**config.mk**
```make
export PLATFORM = asap7
export DESIGN_NAME = op_sequencer
export DESIGN_NICKNAME = d
export VERILOG_FILES = /design/src/rtl/op_sequencer.sv
export SDC_FILE = /design/constraint.sdc
export NUM_CORES = 1
export LEC_CHECK = 0
export BUFFER_PORTS_ARGS = -buffer_cell BUFx4_ASAP7_75t_R
export CORE_AREA = 1.5 1.5 6.8 7
export CORNER = BC
export CTS_CLUSTER_SIZE = 25
export DETAILED_ROUTE_END_ITERATION = 6
export DIE_AREA = 0 0 8.3 8.5
export GPL_ROUTABILITY_DRIVEN = 0
export GPL_TIMING_DRIVEN = 0
export PLACE_DENSITY = 0.69
export SLEW_MARGIN = 10
export SYNTH_ARGS = -nofsm -noshare
export SYNTH_HDL_FRONTEND = slang
export SYNTH_SLANG_ARGS = --single-unit
```
**constraint.sdc**
```tcl
# times in ps, capacitances in fF
create_clock -name clk -period 200 [get_ports clk]
set_input_delay 0 -clock clk [delete_from_list [all_inputs] [get_ports clk]]
set_output_delay 0 -clock clk [all_outputs]
set_load 2 [all_outputs]
```
**src/rtl/op_sequencer.sv**
```systemverilog
// op_sequencer: button-driven operand-entry and execute sequencer for the
// calculator datapath. Each accepted press of the active-low `next` button
// walks IDLE -> LOAD_A -> LOAD_B (skipped for unary ops) -> EXEC -> SHOW -> IDLE.
// The block drives the register-file write strobes, a timed ALU enable, the
// display select, a done flag and a state code for the status digit.
//
// Build option: define OP_SEQUENCER_DEBOUNCE_EN to add a level debouncer
// between the synchronizer and the press detector. DEBOUNCE_CYCLES is only
// used by that option.
module op_sequencer #(
    parameter int EXEC_CYCLES     = 2,
    parameter int DEBOUNCE_CYCLES = 16
) (
    input  logic       clk,
    input  logic       clear,
    input  logic       next,
    input  logic [2:0] MS,
    output logic [2:0] ms_q,
    output logic       we,
    output logic       w1,
    output logic       alu_en,
    output logic [1:0] led_sel,
    output logic       done,
    output logic [3:0] cs_out
);

    // State encodings double as the status-digit code.
    localparam logic [2:0] S_IDLE   = 3'd0;
    localparam logic [2:0] S_LOAD_A = 3'd1;
    localparam logic [2:0] S_LOAD_B = 3'd2;
    localparam logic [2:0] S_EXEC   = 3'd3;
    localparam logic [2:0] S_SHOW   = 3'd4;

    // Display source codes.
    localparam logic [1:0] LED_BLANK  = 2'b00;
    localparam logic [1:0] LED_DIN    = 2'b01;
    localparam logic [1:0] LED_RESULT = 2'b10;

    // The EXEC counter counts down to zero, so it starts one below the length.
    localparam logic [3:0] EXEC_LOAD = 4'(EXEC_CYCLES - 1);

    // Ops 6 and 7 take a single operand and skip LOAD_B.
    localparam logic [2:0] FIRST_UNARY_OP = 3'd6;

    // Display source for each state; unreachable codes show blank.
    function automatic logic [1:0] led_for_state(input logic [2:0] st);
        logic [1:0] sel;
        case (st)
            S_LOAD_A, S_LOAD_B, S_EXEC: sel = LED_DIN;
            S_SHOW:                     sel = LED_RESULT;
            default:                    sel = LED_BLANK;
        endcase
        return sel;
    endfunction

    // ------------------------------------------------------------------
    // Button front end
    // ------------------------------------------------------------------
    logic r_next_p0;
    logic r_next_p1;
    logic w_press;

    // Two-flop synchronizer for the asynchronous button; clear parks it released.
    always_ff @(posedge clk) begin
        if (clear) begin
            r_next_p0 <= 1'b1;
            r_next_p1 <= 1'b1;
        end else begin
            r_next_p0 <= next;
            r_next_p1 <= r_next_p0;
        end
    end

`ifdef OP_SEQUENCER_DEBOUNCE_EN
    localparam logic [15:0] DB_LAST = 16'(DEBOUNCE_CYCLES - 1);

    logic [15:0] r_db_cnt;
    logic        r_db_level;
    logic        r_db_press;

    // Accept a new level only after it has differed from the accepted level
    // for DEBOUNCE_CYCLES consecutive cycles; any reversal restarts the count.
    // A press is a one-cycle pulse when the accepted level falls.
    always_ff @(posedge clk) begin
        if (clear) begin
            r_db_cnt   <= 16'd0;
            r_db_level <= 1'b1;
            r_db_press <= 1'b0;
        end else begin
            r_db_press <= 1'b0;
            if (r_next_p1 != r_db_level) begin
                if (r_db_cnt == DB_LAST) begin
                    r_db_cnt   <= 16'd0;
                    r_db_level <= r_next_p1;
                    r_db_press <= r_db_level & ~r_next_p1;
                end else begin
                    r_db_cnt <= r_db_cnt + 16'd1;
                end
            end else begin
                r_db_cnt <= 16'd0;
            end
        end
    end

    assign w_press = r_db_press;
`else
    logic r_next_p2;

    // Previous synchronized level, for falling-edge detection.
    always_ff @(posedge clk) begin
        if (clear) begin
            r_next_p2 <= 1'b1;
        end else begin
            r_next_p2 <= r_next_p1;
        end
    end

    // Every synchronized 1->0 transition is a press; release produces nothing.
    assign w_press = r_next_p2 & ~r_next_p1;

    // The debounce length has no role without the debouncer; keep it referenced.
    logic [15:0] w_unused_db_cfg;
    assign w_unused_db_cfg = 16'(DEBOUNCE_CYCLES);
`endif

    // ------------------------------------------------------------------
    // Sequencer
    // ------------------------------------------------------------------
    logic [2:0] r_state;
    logic [3:0] r_exec_cnt;
    logic [2:0] r_ms_q;
    logic       r_we;
    logic       r_w1;
    logic       r_alu_en;
    logic [1:0] r_led_sel;
    logic       r_done;
    logic [3:0] r_cs_out;

    logic [2:0] w_state_nxt;
    logic [3:0] w_exec_cnt_nxt;
    logic [2:0] w_ms_q_nxt;
    logic       w_we_nxt;
    logic       w_w1_nxt;

    // Next-state, write-strobe and operation-latch decisions. Presses in EXEC
    // fall through unused, so they are dropped rather than queued.
    always_comb begin
        w_state_nxt    = r_state;
        w_exec_cnt_nxt = r_exec_cnt;
        w_ms_q_nxt     = r_ms_q;
        w_we_nxt       = 1'b0;
        w_w1_nxt       = r_w1;

        case (r_state)
            S_IDLE: begin
                if (w_press) begin
                    w_ms_q_nxt  = MS;
                    w_state_nxt = S_LOAD_A;
                end
            end
            S_LOAD_A: begin
                if (w_press) begin
                    w_we_nxt = 1'b1;
                    w_w1_nxt = 1'b0;
                    if (r_ms_q >= FIRST_UNARY_OP) begin
                        w_state_nxt    = S_EXEC;
                        w_exec_cnt_nxt = EXEC_LOAD;
                    end else begin
                        w_state_nxt = S_LOAD_B;
                    end
                end
            end
            S_LOAD_B: begin
                if (w_press) begin
                    w_we_nxt       = 1'b1;
                    w_w1_nxt       = 1'b1;
                    w_state_nxt    = S_EXEC;
                    w_exec_cnt_nxt = EXEC_LOAD;
                end
            end
            S_EXEC: begin
                if (r_exec_cnt == 4'd0) begin
                    w_state_nxt = S_SHOW;
                end else begin
                    w_exec_cnt_nxt = r_exec_cnt - 4'd1;
                end
            end
            S_SHOW: begin
                if (w_press) begin
                    w_state_nxt = S_IDLE;
                end
            end
            default: begin
                // Unused encodings recover to IDLE on the next edge.
                w_state_nxt    = S_IDLE;
                w_exec_cnt_nxt = 4'd0;
            end
        endcase
    end

    // State register with outputs decoded from the next state, so every
    // output is a flop and changes on the same edge as the state.
    always_ff @(posedge clk) begin
        if (clear) begin
            r_state    <= S_IDLE;
            r_exec_cnt <= 4'd0;
            r_ms_q     <= 3'd0;
            r_we       <= 1'b0;
            r_w1       <= 1'b0;
            r_alu_en   <= 1'b0;
            r_led_sel  <= LED_BLANK;
            r_done     <= 1'b0;
            r_cs_out   <= 4'd0;
        end else begin
            r_state    <= w_state_nxt;
            r_exec_cnt <= w_exec_cnt_nxt;
            r_ms_q     <= w_ms_q_nxt;
            r_we       <= w_we_nxt;
            r_w1       <= w_w1_nxt;
            r_alu_en   <= (w_state_nxt == S_EXEC);
            r_led_sel  <= led_for_state(w_state_nxt);
            r_done     <= (w_state_nxt == S_SHOW);
            r_cs_out   <= {1'b0, w_state_nxt};
        end
    end

    assign ms_q    = r_ms_q;
    assign we      = r_we;
    assign w1      = r_w1;
    assign alu_en  = r_alu_en;
    assign led_sel = r_led_sel;
    assign done    = r_done;
    assign cs_out  = r_cs_out;

endmodule

```
==> results.ini, run 1 <==
[status]
outcome=finished, final reports clean

[grt]
grt_pass1_vias=933
globalRouteTotalUtil_pct=4.36
grt-ovfl-total=0
grt_max_degree=11
grt_pass1_wl_um=393

[routing]
wl_m4_um=19
viasPerCell=5.62
drt_iter0_drc=39
avgRoutedWirePerCell_um=1.38
antenna_left=0
dr.pass1.iters=3
wl_m2_um=88
wl_um=228
num_vias=928
wl_m3_um=108
drc_errors=0

[power_and_ir_drop]
ir_worst_vdd_mv=7.09
power_leakage_nw=11.0
total_power_uw=234
p_per_area_mw_per_mm2=14300

[final_layout]
layout-drive-gt1-share_pct=45.7
layout.cells.non_filler=165
areaGrowthSynthToFinish_pct=28.8
diodes=0
final_area_um2=16.3
fin_nets=135
final_util_pct=60.7

[yosys]
yosysMostFrequentCell=DFFHQNx1
synth_cells=99
synth_top_area_cell=DFFHQNx1
netlist_area_um2=12.7
seq_area_frac_synth_pct=41.5
syn_avg_cell_area_um2=0.128
synth_common_cells=18 x DFFHQNx1, 15 x INVx1, 8 x NAND2x1, 7 x AO21x1
synth_top_area_share_pct=41.5
synth.area.top_cells=DFFHQNx1 41%, NAND2x1 5.5%, OA211x2 5.5%
ys_warn_count=1
synthFlopType=DFFHQNx1
async_flop_share_pct=0
yosysUniqueCellTypes=27
ys_ff_latch=18
synth_fp_nets=105

[setup_path]
cp-end-kind=register
timing.rr.start=cs_out[1]$_SDFF_PP0_
required_ps=235
critPathSlowestCell=DFFHQNx1
arrival_ps=203
cp_cell_sequence=BUFx12f -> INVx8 -> AND4x1 -> AOI221x1 -> AO221x1 -> OA211x2
crit_path_start_kind=register
crit_type=reg -> reg
cp_max_fo=9
reg2reg_depth=6
rrSetupSlack_ps=31
r2r_end=r_exec_cnt[2]$_SDFFE_PP0P_
critPathMaxStageDelay_ps=45

[clocking]
cts_resized=0
clkTransAtPathRegs_ps=22
holdBufCountCts=8
clk_latency_ps=33
cts-root-buf=BUFx2
cts.htree.levels=1
clock_path_buffers=2
cts_buffers=3
cts_tree=built
post-cts-setup-buffers=0
clock-sinks=18

[sta]
fin_crit_sh_pct=84.3
fin_ws_ps=31.4
fin_skew_ps=2.17
fmax_mhz=5930
setup_violations=0
report.final.slew_viol_count=0
rsz0062_at_grt=no
hold_viol=0
whs_ps=2.20
finalCriticalPeriod_ps=169
worst_slew_margin_rel_pct=86.9
finalSetupTns_ps=0
tightest_slew_ps=41.8

[hold_path]
holdPathStages=3
hp-class=in -> reg
hold_start=MS[0]
holdPathEnd=ms_q[0]$_SDFFE_PP0P_

[die]
ios=19
dieWidth_um=8.30
die_y_um=8.50
rows=19
core-area_um2=26.9
dieArea_um2=70.6
start_util_pct=47.1

[placed_design]
io_buffers=17
place_hpwl_um=176
post_dp_cell_area_um2=15.5
pre_cts_ws_ps=24.7
dp_cells=154

[flow_run]
maxCapViolCount=0

worst max-delay path by stage:
stage                     slack [ps]                  from                         end  depth (start not counted)
after global placement            28  cs_out[1]$_SDFF_PP0_  r_exec_cnt[2]$_SDFFE_PP0P_                          6
after floorplan                   34  cs_out[1]$_SDFF_PP0_  r_exec_cnt[2]$_SDFFE_PP0P_                          6
after global routing              25  cs_out[1]$_SDFF_PP0_  r_exec_cnt[2]$_SDFFE_PP0P_                          6
after CTS                         31  cs_out[1]$_SDFF_PP0_  r_exec_cnt[2]$_SDFFE_PP0P_                          6
after detailed placement          25  cs_out[1]$_SDFF_PP0_  r_exec_cnt[2]$_SDFFE_PP0P_                          6
final                             31  cs_out[1]$_SDFF_PP0_  r_exec_cnt[2]$_SDFFE_PP0P_                          6
placed cells by master, fill, tap and decap left out, types with 2 or more instances in the layout:
| master | count |
|---|---|
| DFFHQNx1 | 18 |
| BUFx4 | 17 |
| BUFx2 | 15 |
| INVx1 | 15 |
| NAND2x1 | 8 |
| AO21x1 | 7 |
| AND2x2 | 6 |
| OA211x2 | 6 |
| OA21x2 | 5 |
| AND4x1 | 4 |
| AND3x1 | 4 |
| NOR2x1 | 3 |
| INVx2 | 2 |
| AO221x1 | 2 |
| AO32x1 | 2 |
sequential cells by signal (all words and copies together), names as in the netlist:
name and flops:
alu_en 1, cs_out 2, done 1, led_sel 2, ms_q 3, r_exec_cnt 4, r_next_p0 1, r_next_p1 1
r_next_p2 1, w1 1, we 1
critical path: cells and delay by family, from the launching register on:
family          cells  cell delay, ps
flops               1              45
compound gates      3              72
buf+inv             2              26
simple gates        1              25
where the power goes:
| part | leakage [nW] | total [mW] | internal [mW] | switching, mW |
|---|---|---|---|---|
| combinational | 8.04 | 0.0320 | 0.0181 | 0.0139 |
| clock | 0.130 | 0.0611 | 0.0205 | 0.0406 |
| sequential | 2.87 | 0.141 | 0.139 | 0.00214 |
area by class of cell:
class,count,area [um2]
buffer,6,0.642
tap,38,1.11
sequential,18,5.25
inverter,18,0.919
multi-input combinational,56,5.80
fill,150,10.6
clock buffer,3,0.219
timing repair buffer,25,2.32
tie,1,0.0437
kinds of logic (layout without fill, tap and decap cells):
family	count (synthesis)	after routing	synth area share (%)
other cells	1	1	0.346
simple gates	28	28	20.0
buf+inv	24	52	12.3
xor+xnor	1	1	1.27
compound gates	27	27	24.5
flops	18	18	41.5
metal layers:
metal  part of all wire, %  vias to the layer above  GRT usage [%]
M3                      47                       47           8.65
M1                       -                      385              -
M6                       0                        0              0
M5                     5.3                        0           1.83
M2                      39                      478           8.92
M4                     8.3                       18           1.88
M7                       0                        -              0
Note: power is estimated with default switching activity, not from simulation.
==> inputs of run 2 (changes only) <==
--- a/config.mk
+++ b/config.mk
@@ -13,7 +13,7 @@
 export DIE_AREA = 0 0 8.3 8.5
 export GPL_ROUTABILITY_DRIVEN = 0
 export GPL_TIMING_DRIVEN = 0
-export PLACE_DENSITY = 0.69
+export PLACE_DENSITY = 0.72
 export SLEW_MARGIN = 10
 export SYNTH_ARGS = -nofsm -noshare
 export SYNTH_HDL_FRONTEND = slang
==> constraint.sdc (replaced) <==
# times in ps, capacitances in fF
create_clock -name clk -period 150 [get_ports clk]
set_input_delay 0 -clock clk [delete_from_list [all_inputs] [get_ports clk]]
set_output_delay 0 -clock clk [all_outputs]
set_load 2 [all_outputs]
==> results.ini, run 2 (same netlist as run 1, synthesis figures left out) <==
[status]
outcome=finished, violations left  ; was finished, final reports clean
failed_checks=negative setup slack

[routing]
drc_errors=0  ; unchanged
num_vias=945  ; was 928
drt_iter0_drc=30  ; was 39
viasPerCell=5.49  ; was 5.62
antenna_left=0  ; unchanged
wl_um=242  ; was 228 um
avgRoutedWirePerCell_um=1.41  ; was 1.38 um
dr.pass1.iters=4  ; was 3

[final_layout]
seqCellArea_um2=5.25  ; unchanged
final_util_pct=63.5  ; was 60.7%
multiInputGateArea_um2=5.93  ; was 5.80 um2
final_common_cell=DFFHQNx1  ; unchanged
fin_nets=142  ; was 135
diodes=0  ; unchanged
areaGrowthSynthToFinish_pct=34.9  ; was 28.8%
layout_common_cells=18 x DFFHQNx1, 17 x BUFx4, 15 x BUFx2, 15 x INVx1  ; was 18 x DFFHQNx1, 17 x BUFx4, 15 x BUFx2, 15 x INVx1, 8 x NAND2x1
layout-drive-gt1-share_pct=50.0  ; was 45.7%
largest_reg_flops=4  ; unchanged
nFillCells=143  ; was 150
registers.top_by_ff_count=r_exec_cnt  ; unchanged
layout.cells.non_filler=172  ; was 165

[clocking]
clock_path_buffers=2  ; unchanged
cts_tree=built  ; unchanged
clk_latency_ps=33  ; about the same
cts-root-buf=BUFx2  ; unchanged
clkTransAtPathRegs_ps=22  ; about the same
cts.htree.levels=1  ; unchanged
cts_buffers=3  ; unchanged
clock-sinks=18  ; unchanged

[flow_run]
maxCapViolCount=0  ; unchanged

[sta]
rsz0062_at_grt=yes  ; was no
fmax_mhz=6160  ; was 5930 MHz
finalSetupTns_ps=-24.9  ; was 0 ps
finalCriticalPeriod_ps=162  ; was 169 ps
report.final.slew_viol_count=0  ; unchanged
tightest_slew_ps=41.3  ; was 41.8 ps
setup_violations=3  ; was 0
fin_skew_ps=2.40  ; was 2.17 ps
fin_crit_sh_pct=108  ; was 84.3%
whs_ps=2.11  ; was 2.20 ps
worst_slew_margin_rel_pct=87.1  ; was 86.9%
hold_viol=0  ; unchanged
fin_ws_ps=-12.2  ; was 31.4 ps

[setup_path]
cp_cell_sequence=BUFx12 -> AND4x1 -> AOI221x1 -> AO221x1 -> OA211x2  ; was BUFx12f -> INVx8 -> AND4x1 -> AOI221x1 -> AO221x1 -> OA211x2
cp_max_fo=5  ; was 9
critPathMaxStageDelay_ps=42  ; was 45 ps
rrSetupSlack_ps=-12  ; was 31 ps
critPathSlowestCell=DFFHQNx1  ; unchanged
crit_path_start_kind=register  ; unchanged
arrival_ps=197  ; was 203 ps
required_ps=185  ; was 235 ps
crit_type=reg -> reg  ; unchanged
cp-end-kind=register  ; unchanged

[power_and_ir_drop]
pwr-share-seq_pct=59.2  ; was 60.2%
ir_worst_vdd_mv=7.24  ; was 7.09 mV
pwr-share-comb_pct=14.7  ; was 13.7%
internal_power_uw=239  ; was 177 uW
p_per_area_mw_per_mm2=18600  ; was 14300 mW/mm2
clockPowerShare_pct=26.1  ; about the same
power_leakage_nw=12.3  ; was 11.0 nW
p_sw_share_pct=24.5  ; was 24.2%
switchingPower_uw=77.8  ; was 56.6 uW

[die]
dieWidth_um=8.30  ; unchanged
rows=19  ; unchanged
die_y_um=8.50  ; unchanged
start_util_pct=47.1  ; unchanged
core-area_um2=26.9  ; unchanged
dieArea_um2=70.6  ; unchanged
ios=19  ; unchanged

[grt]
grt_pass1_wl_um=404  ; was 393 um
grt_pass1_vias=986  ; was 933
grt-ovfl-total=0  ; unchanged
grt_max_degree=11  ; unchanged
globalRouteTotalUtil_pct=4.37  ; was 4.36%

[placed_design]
io_buffers=17  ; unchanged
dp_cells=154  ; unchanged
pre_cts_ws_ps=-21.9  ; was 24.7 ps
place_hpwl_um=178  ; was 176 um

[hold_path]
hp-class=in -> reg  ; unchanged

## run 2: cell types whose count changed in the layout (fill, tap and decap cells not counted)
cell,before,now
BUFx12,0,1
NAND2x1,8,7
NAND2x2,0,1
BUFx6f,0,1
AND3x2,0,1
BUFx12f,1,0
AND3x1,4,3
AND2x4,0,1
AND2x2,6,5
BUFx3,1,7
## run 2: power by group through the flow
stage	Combinational (mW)	Sequential, mW	Clock (mW)
after floorplan	0.0255	0.195	0
after global placement	0.0380	0.195	0
after detailed placement	0.0381	0.195	0
after CTS	0.0447	0.188	0.0835
after global routing	0.0485	0.188	0.0870
final	0.0465	0.188	0.0828
## run 2: layout make-up
class / count / area share (%)
Buffer: 6 / 3.93
Clock buffer: 3 / 1.28
Inverter: 18 / 5.38
Multi-Input combinational cell: 56 / 34.8
Sequential cell: 18 / 30.7
Tap cell: 38 / 6.49
Tie cell: 1 / 0.256
Timing Repair Buffer: 32 / 17.2
## run 2: layer usage
metal	vias to the layer above	GRT usage, %	wire, um
M1	399	-	-
M2	489	8.48	91
M3	44	9.33	117
M4	13	1.82	20
M5	0	1.53	12
M6	0	0	0
M7	-	0	0
## run 2: per-stage QoR
step	area (um2)	total power [mW]
2_1_floorplan	12.6	0.220
3_3_place_gp	15.5	0.233
3_5_place_dp	15.5	0.233
4_1_cts	16.7	0.316
5_1_grt	17.1	0.323
6_report	17.1	0.317
## run 2: path summary, 6_finish.rpt
kind / depth (start not counted) / end / start
hold reg to reg: 1 / r_next_p1$_SDFF_PP1_ / r_next_p0$_SDFF_PP1_
setup reg to reg: 5 / r_exec_cnt[2]$_SDFFE_PP0P_ / cs_out[1]$_SDFF_PP0_
setup / recovery: 5 / r_exec_cnt[2]$_SDFFE_PP0P_ / cs_out[1]$_SDFF_PP0_
hold / removal: 3 / ms_q[2]$_SDFFE_PP0P_ / MS[2]
## run 2: worst max-delay path, delay by kind of cell, from the launching register on
family	cells	cell delay, ps
buffers and inverters	1	21
AOI/OAI and AO/OA	3	74
and+or+nand+nor	1	26
DFF	1	42
## run 2: timing repair
action | CTS | global route
hold buffers | 7 | 1
gates resized for setup | 1 | 3
endpoints found under the hold margin | 6 | 1
endpoints found under the setup margin | 6 | 10
pin swaps | 5 | 3
setup buffers | 5 | 2
==> inputs of run 3 (changes only) <==
--- a/config.mk
+++ b/config.mk
@@ -14,6 +14,7 @@
 export GPL_ROUTABILITY_DRIVEN = 0
 export GPL_TIMING_DRIVEN = 0
 export PLACE_DENSITY = 0.72
+export SKIP_CTS_REPAIR_TIMING = 1
 export SLEW_MARGIN = 10
 export SYNTH_ARGS = -nofsm -noshare
 export SYNTH_HDL_FRONTEND = slang
==> results.ini, run 3 (same netlist as run 1, synthesis figures left out) <==
[status]
outcome=finished, violations left  ; unchanged
failed_checks=negative hold slack, negative setup slack  ; was negative setup slack

[grt]
grt_pass1_vias=916  ; was 986
grt_max_degree=11  ; unchanged
grt-ovfl-total=0  ; unchanged
globalRouteTotalUtil_pct=4.11  ; was 4.37%
grt_pass1_wl_um=377  ; was 404 um

[routing]
wl_um=233  ; was 242 um
num_vias=936  ; was 945
drc_errors=0  ; unchanged
dr.pass1.iters=3  ; was 4
avgRoutedWirePerCell_um=1.40  ; was 1.41 um
drt_iter0_drc=17  ; was 30
antenna_left=0  ; unchanged
viasPerCell=5.60  ; was 5.49

[sta]
setup_violations=3  ; unchanged
fin_skew_ps=2.35  ; was 2.40 ps
finalSetupTns_ps=-30.3  ; was -24.9 ps
hold_viol=1  ; was 0
rsz0062_at_grt=yes  ; unchanged
whs_ps=-0.121  ; was 2.11 ps
report.final.slew_viol_count=0  ; unchanged
fin_ws_ps=-15.1  ; was -12.2 ps
fin_crit_sh_pct=110  ; was 108%
worst_slew_margin_rel_pct=86.9  ; was 87.1%
tightest_slew_ps=41.8  ; was 41.3 ps
fmax_mhz=6060  ; was 6160 MHz
finalCriticalPeriod_ps=165  ; was 162 ps

[setup_path]
crit_path_start_kind=register  ; unchanged
required_ps=185  ; about the same
arrival_ps=200  ; was 197 ps
cp_max_fo=8  ; was 5
rrSetupSlack_ps=-15  ; was -12 ps
timing.rr.start=cs_out[1]$_SDFF_PP0_  ; unchanged
reg2reg_depth=5  ; unchanged
cp-end-kind=register  ; unchanged
r2r_end=r_exec_cnt[2]$_SDFFE_PP0P_  ; unchanged
crit_type=reg -> reg  ; unchanged

[final_layout]
diodes=0  ; unchanged
final_util_pct=61.5  ; was 63.5%
areaGrowthSynthToFinish_pct=30.6  ; was 34.9%
final_common_cell=DFFHQNx1  ; unchanged
layout_common_cells=18 x DFFHQNx1, 17 x BUFx4, 15 x INVx1  ; was 18 x DFFHQNx1, 17 x BUFx4, 15 x BUFx2, 15 x INVx1
layout-drive-gt1-share_pct=47.3  ; was 50.0%
largest_reg_flops=4  ; unchanged
fin_nets=137  ; was 142
registers.top_by_ff_count=r_exec_cnt  ; unchanged

[power_and_ir_drop]
ir_worst_vdd_mv=7.20  ; was 7.24 mV
p_per_area_mw_per_mm2=18900  ; was 18600 mW/mm2
total_power_uw=313  ; was 317 uW
power_leakage_nw=11.5  ; was 12.3 nW

[flow_run]
maxCapViolCount=0  ; unchanged

[die]
dieWidth_um=8.30  ; unchanged
dieArea_um2=70.6  ; unchanged
ios=19  ; unchanged
die_y_um=8.50  ; unchanged
start_util_pct=47.1  ; unchanged
core-area_um2=26.9  ; unchanged
rows=19  ; unchanged

[clocking]
clkTransAtPathRegs_ps=22  ; about the same
cts_tree=built  ; unchanged
clk_latency_ps=33  ; about the same
clock_path_buffers=2  ; unchanged
cts_buffers=3  ; unchanged
cts.htree.levels=1  ; unchanged
cts-root-buf=BUFx2  ; unchanged
clock-sinks=18  ; unchanged

[placed_design]
place_hpwl_um=178  ; unchanged
io_buffers=17  ; unchanged

[hold_path]
hold_start=clear  ; was MS[2]
holdPathEnd=r_exec_cnt[1]$_SDFFE_PP0P_  ; was ms_q[2]$_SDFFE_PP0P_
holdPathStages=4  ; was 3
hp-class=in -> reg  ; unchanged

-- run 3: cell types whose count changed in the layout (fill, tap and decap cells not counted) --
| cell | before | now |
|---|---|---|
| BUFx2 | 15 | 14 |
| NAND2x2 | 1 | 0 |
| BUFx3 | 7 | 3 |
| AND2x2 | 5 | 6 |
| AND2x4 | 1 | 0 |
| NAND2x1 | 7 | 8 |
-- run 3: worst max path at each step --
stage | end | start | slack, ps
after floorplan | r_exec_cnt[2]$_SDFFE_PP0P_ | cs_out[1]$_SDFF_PP0_ | -14
after global placement | r_exec_cnt[2]$_SDFFE_PP0P_ | cs_out[1]$_SDFF_PP0_ | -21
after detailed placement | r_exec_cnt[2]$_SDFFE_PP0P_ | cs_out[1]$_SDFF_PP0_ | -22
after CTS | r_exec_cnt[2]$_SDFFE_PP0P_ | cs_out[1]$_SDFF_PP0_ | -16
after global routing | r_exec_cnt[2]$_SDFFE_PP0P_ | cs_out[1]$_SDFF_PP0_ | -19
final | r_exec_cnt[2]$_SDFFE_PP0P_ | cs_out[1]$_SDFF_PP0_ | -15
-- run 3: critical path, cell delays in order, from the launching register on --
cell and delay, ps:
DFFHQNx1 42, BUFx12 21, AND4x1 28, AOI221x1 21, AO221x1 28, OA211x2 26
-- run 3: metal layers --
layer / vias to the layer above / wire length (um) / GRT usage [%]
M7: - / 0 / 0
M6: 0 / 0 / 0
M5: 0 / 12 / 1.53
M4: 13 / 20 / 1.94
M3: 46 / 110 / 8.65
M2: 488 / 89 / 7.86
M1: 389 / - / -
-- run 3: metrics by stage --
step	std cells	setup WS [ps]	instance area [um2]
after floorplan	99	-14.1	12.6
after global placement	154	-20.9	15.5
after detailed placement	154	-21.9	15.5
after CTS	157	-16.1	15.7
after global routing	167	-19.0	16.5
final	167	-15.1	16.5
-- run 3: layout make-up --
cell class,count,area (um2)
multi-input combinational,56,5.82
sequential,18,5.25
buffer,6,0.671
clock buffer,3,0.219
timing repair buffer,27,2.51
fill,143,10.3
tie,1,0.0437
inverter,18,0.919
tap,38,1.11
-- run 3: where the power goes --
| part | switching, mW | internal, mW |
|---|---|---|
| Clock | 0.0546 | 0.0274 |
| Combinational | 0.0184 | 0.0247 |
| Sequential | 0.00301 | 0.185 |
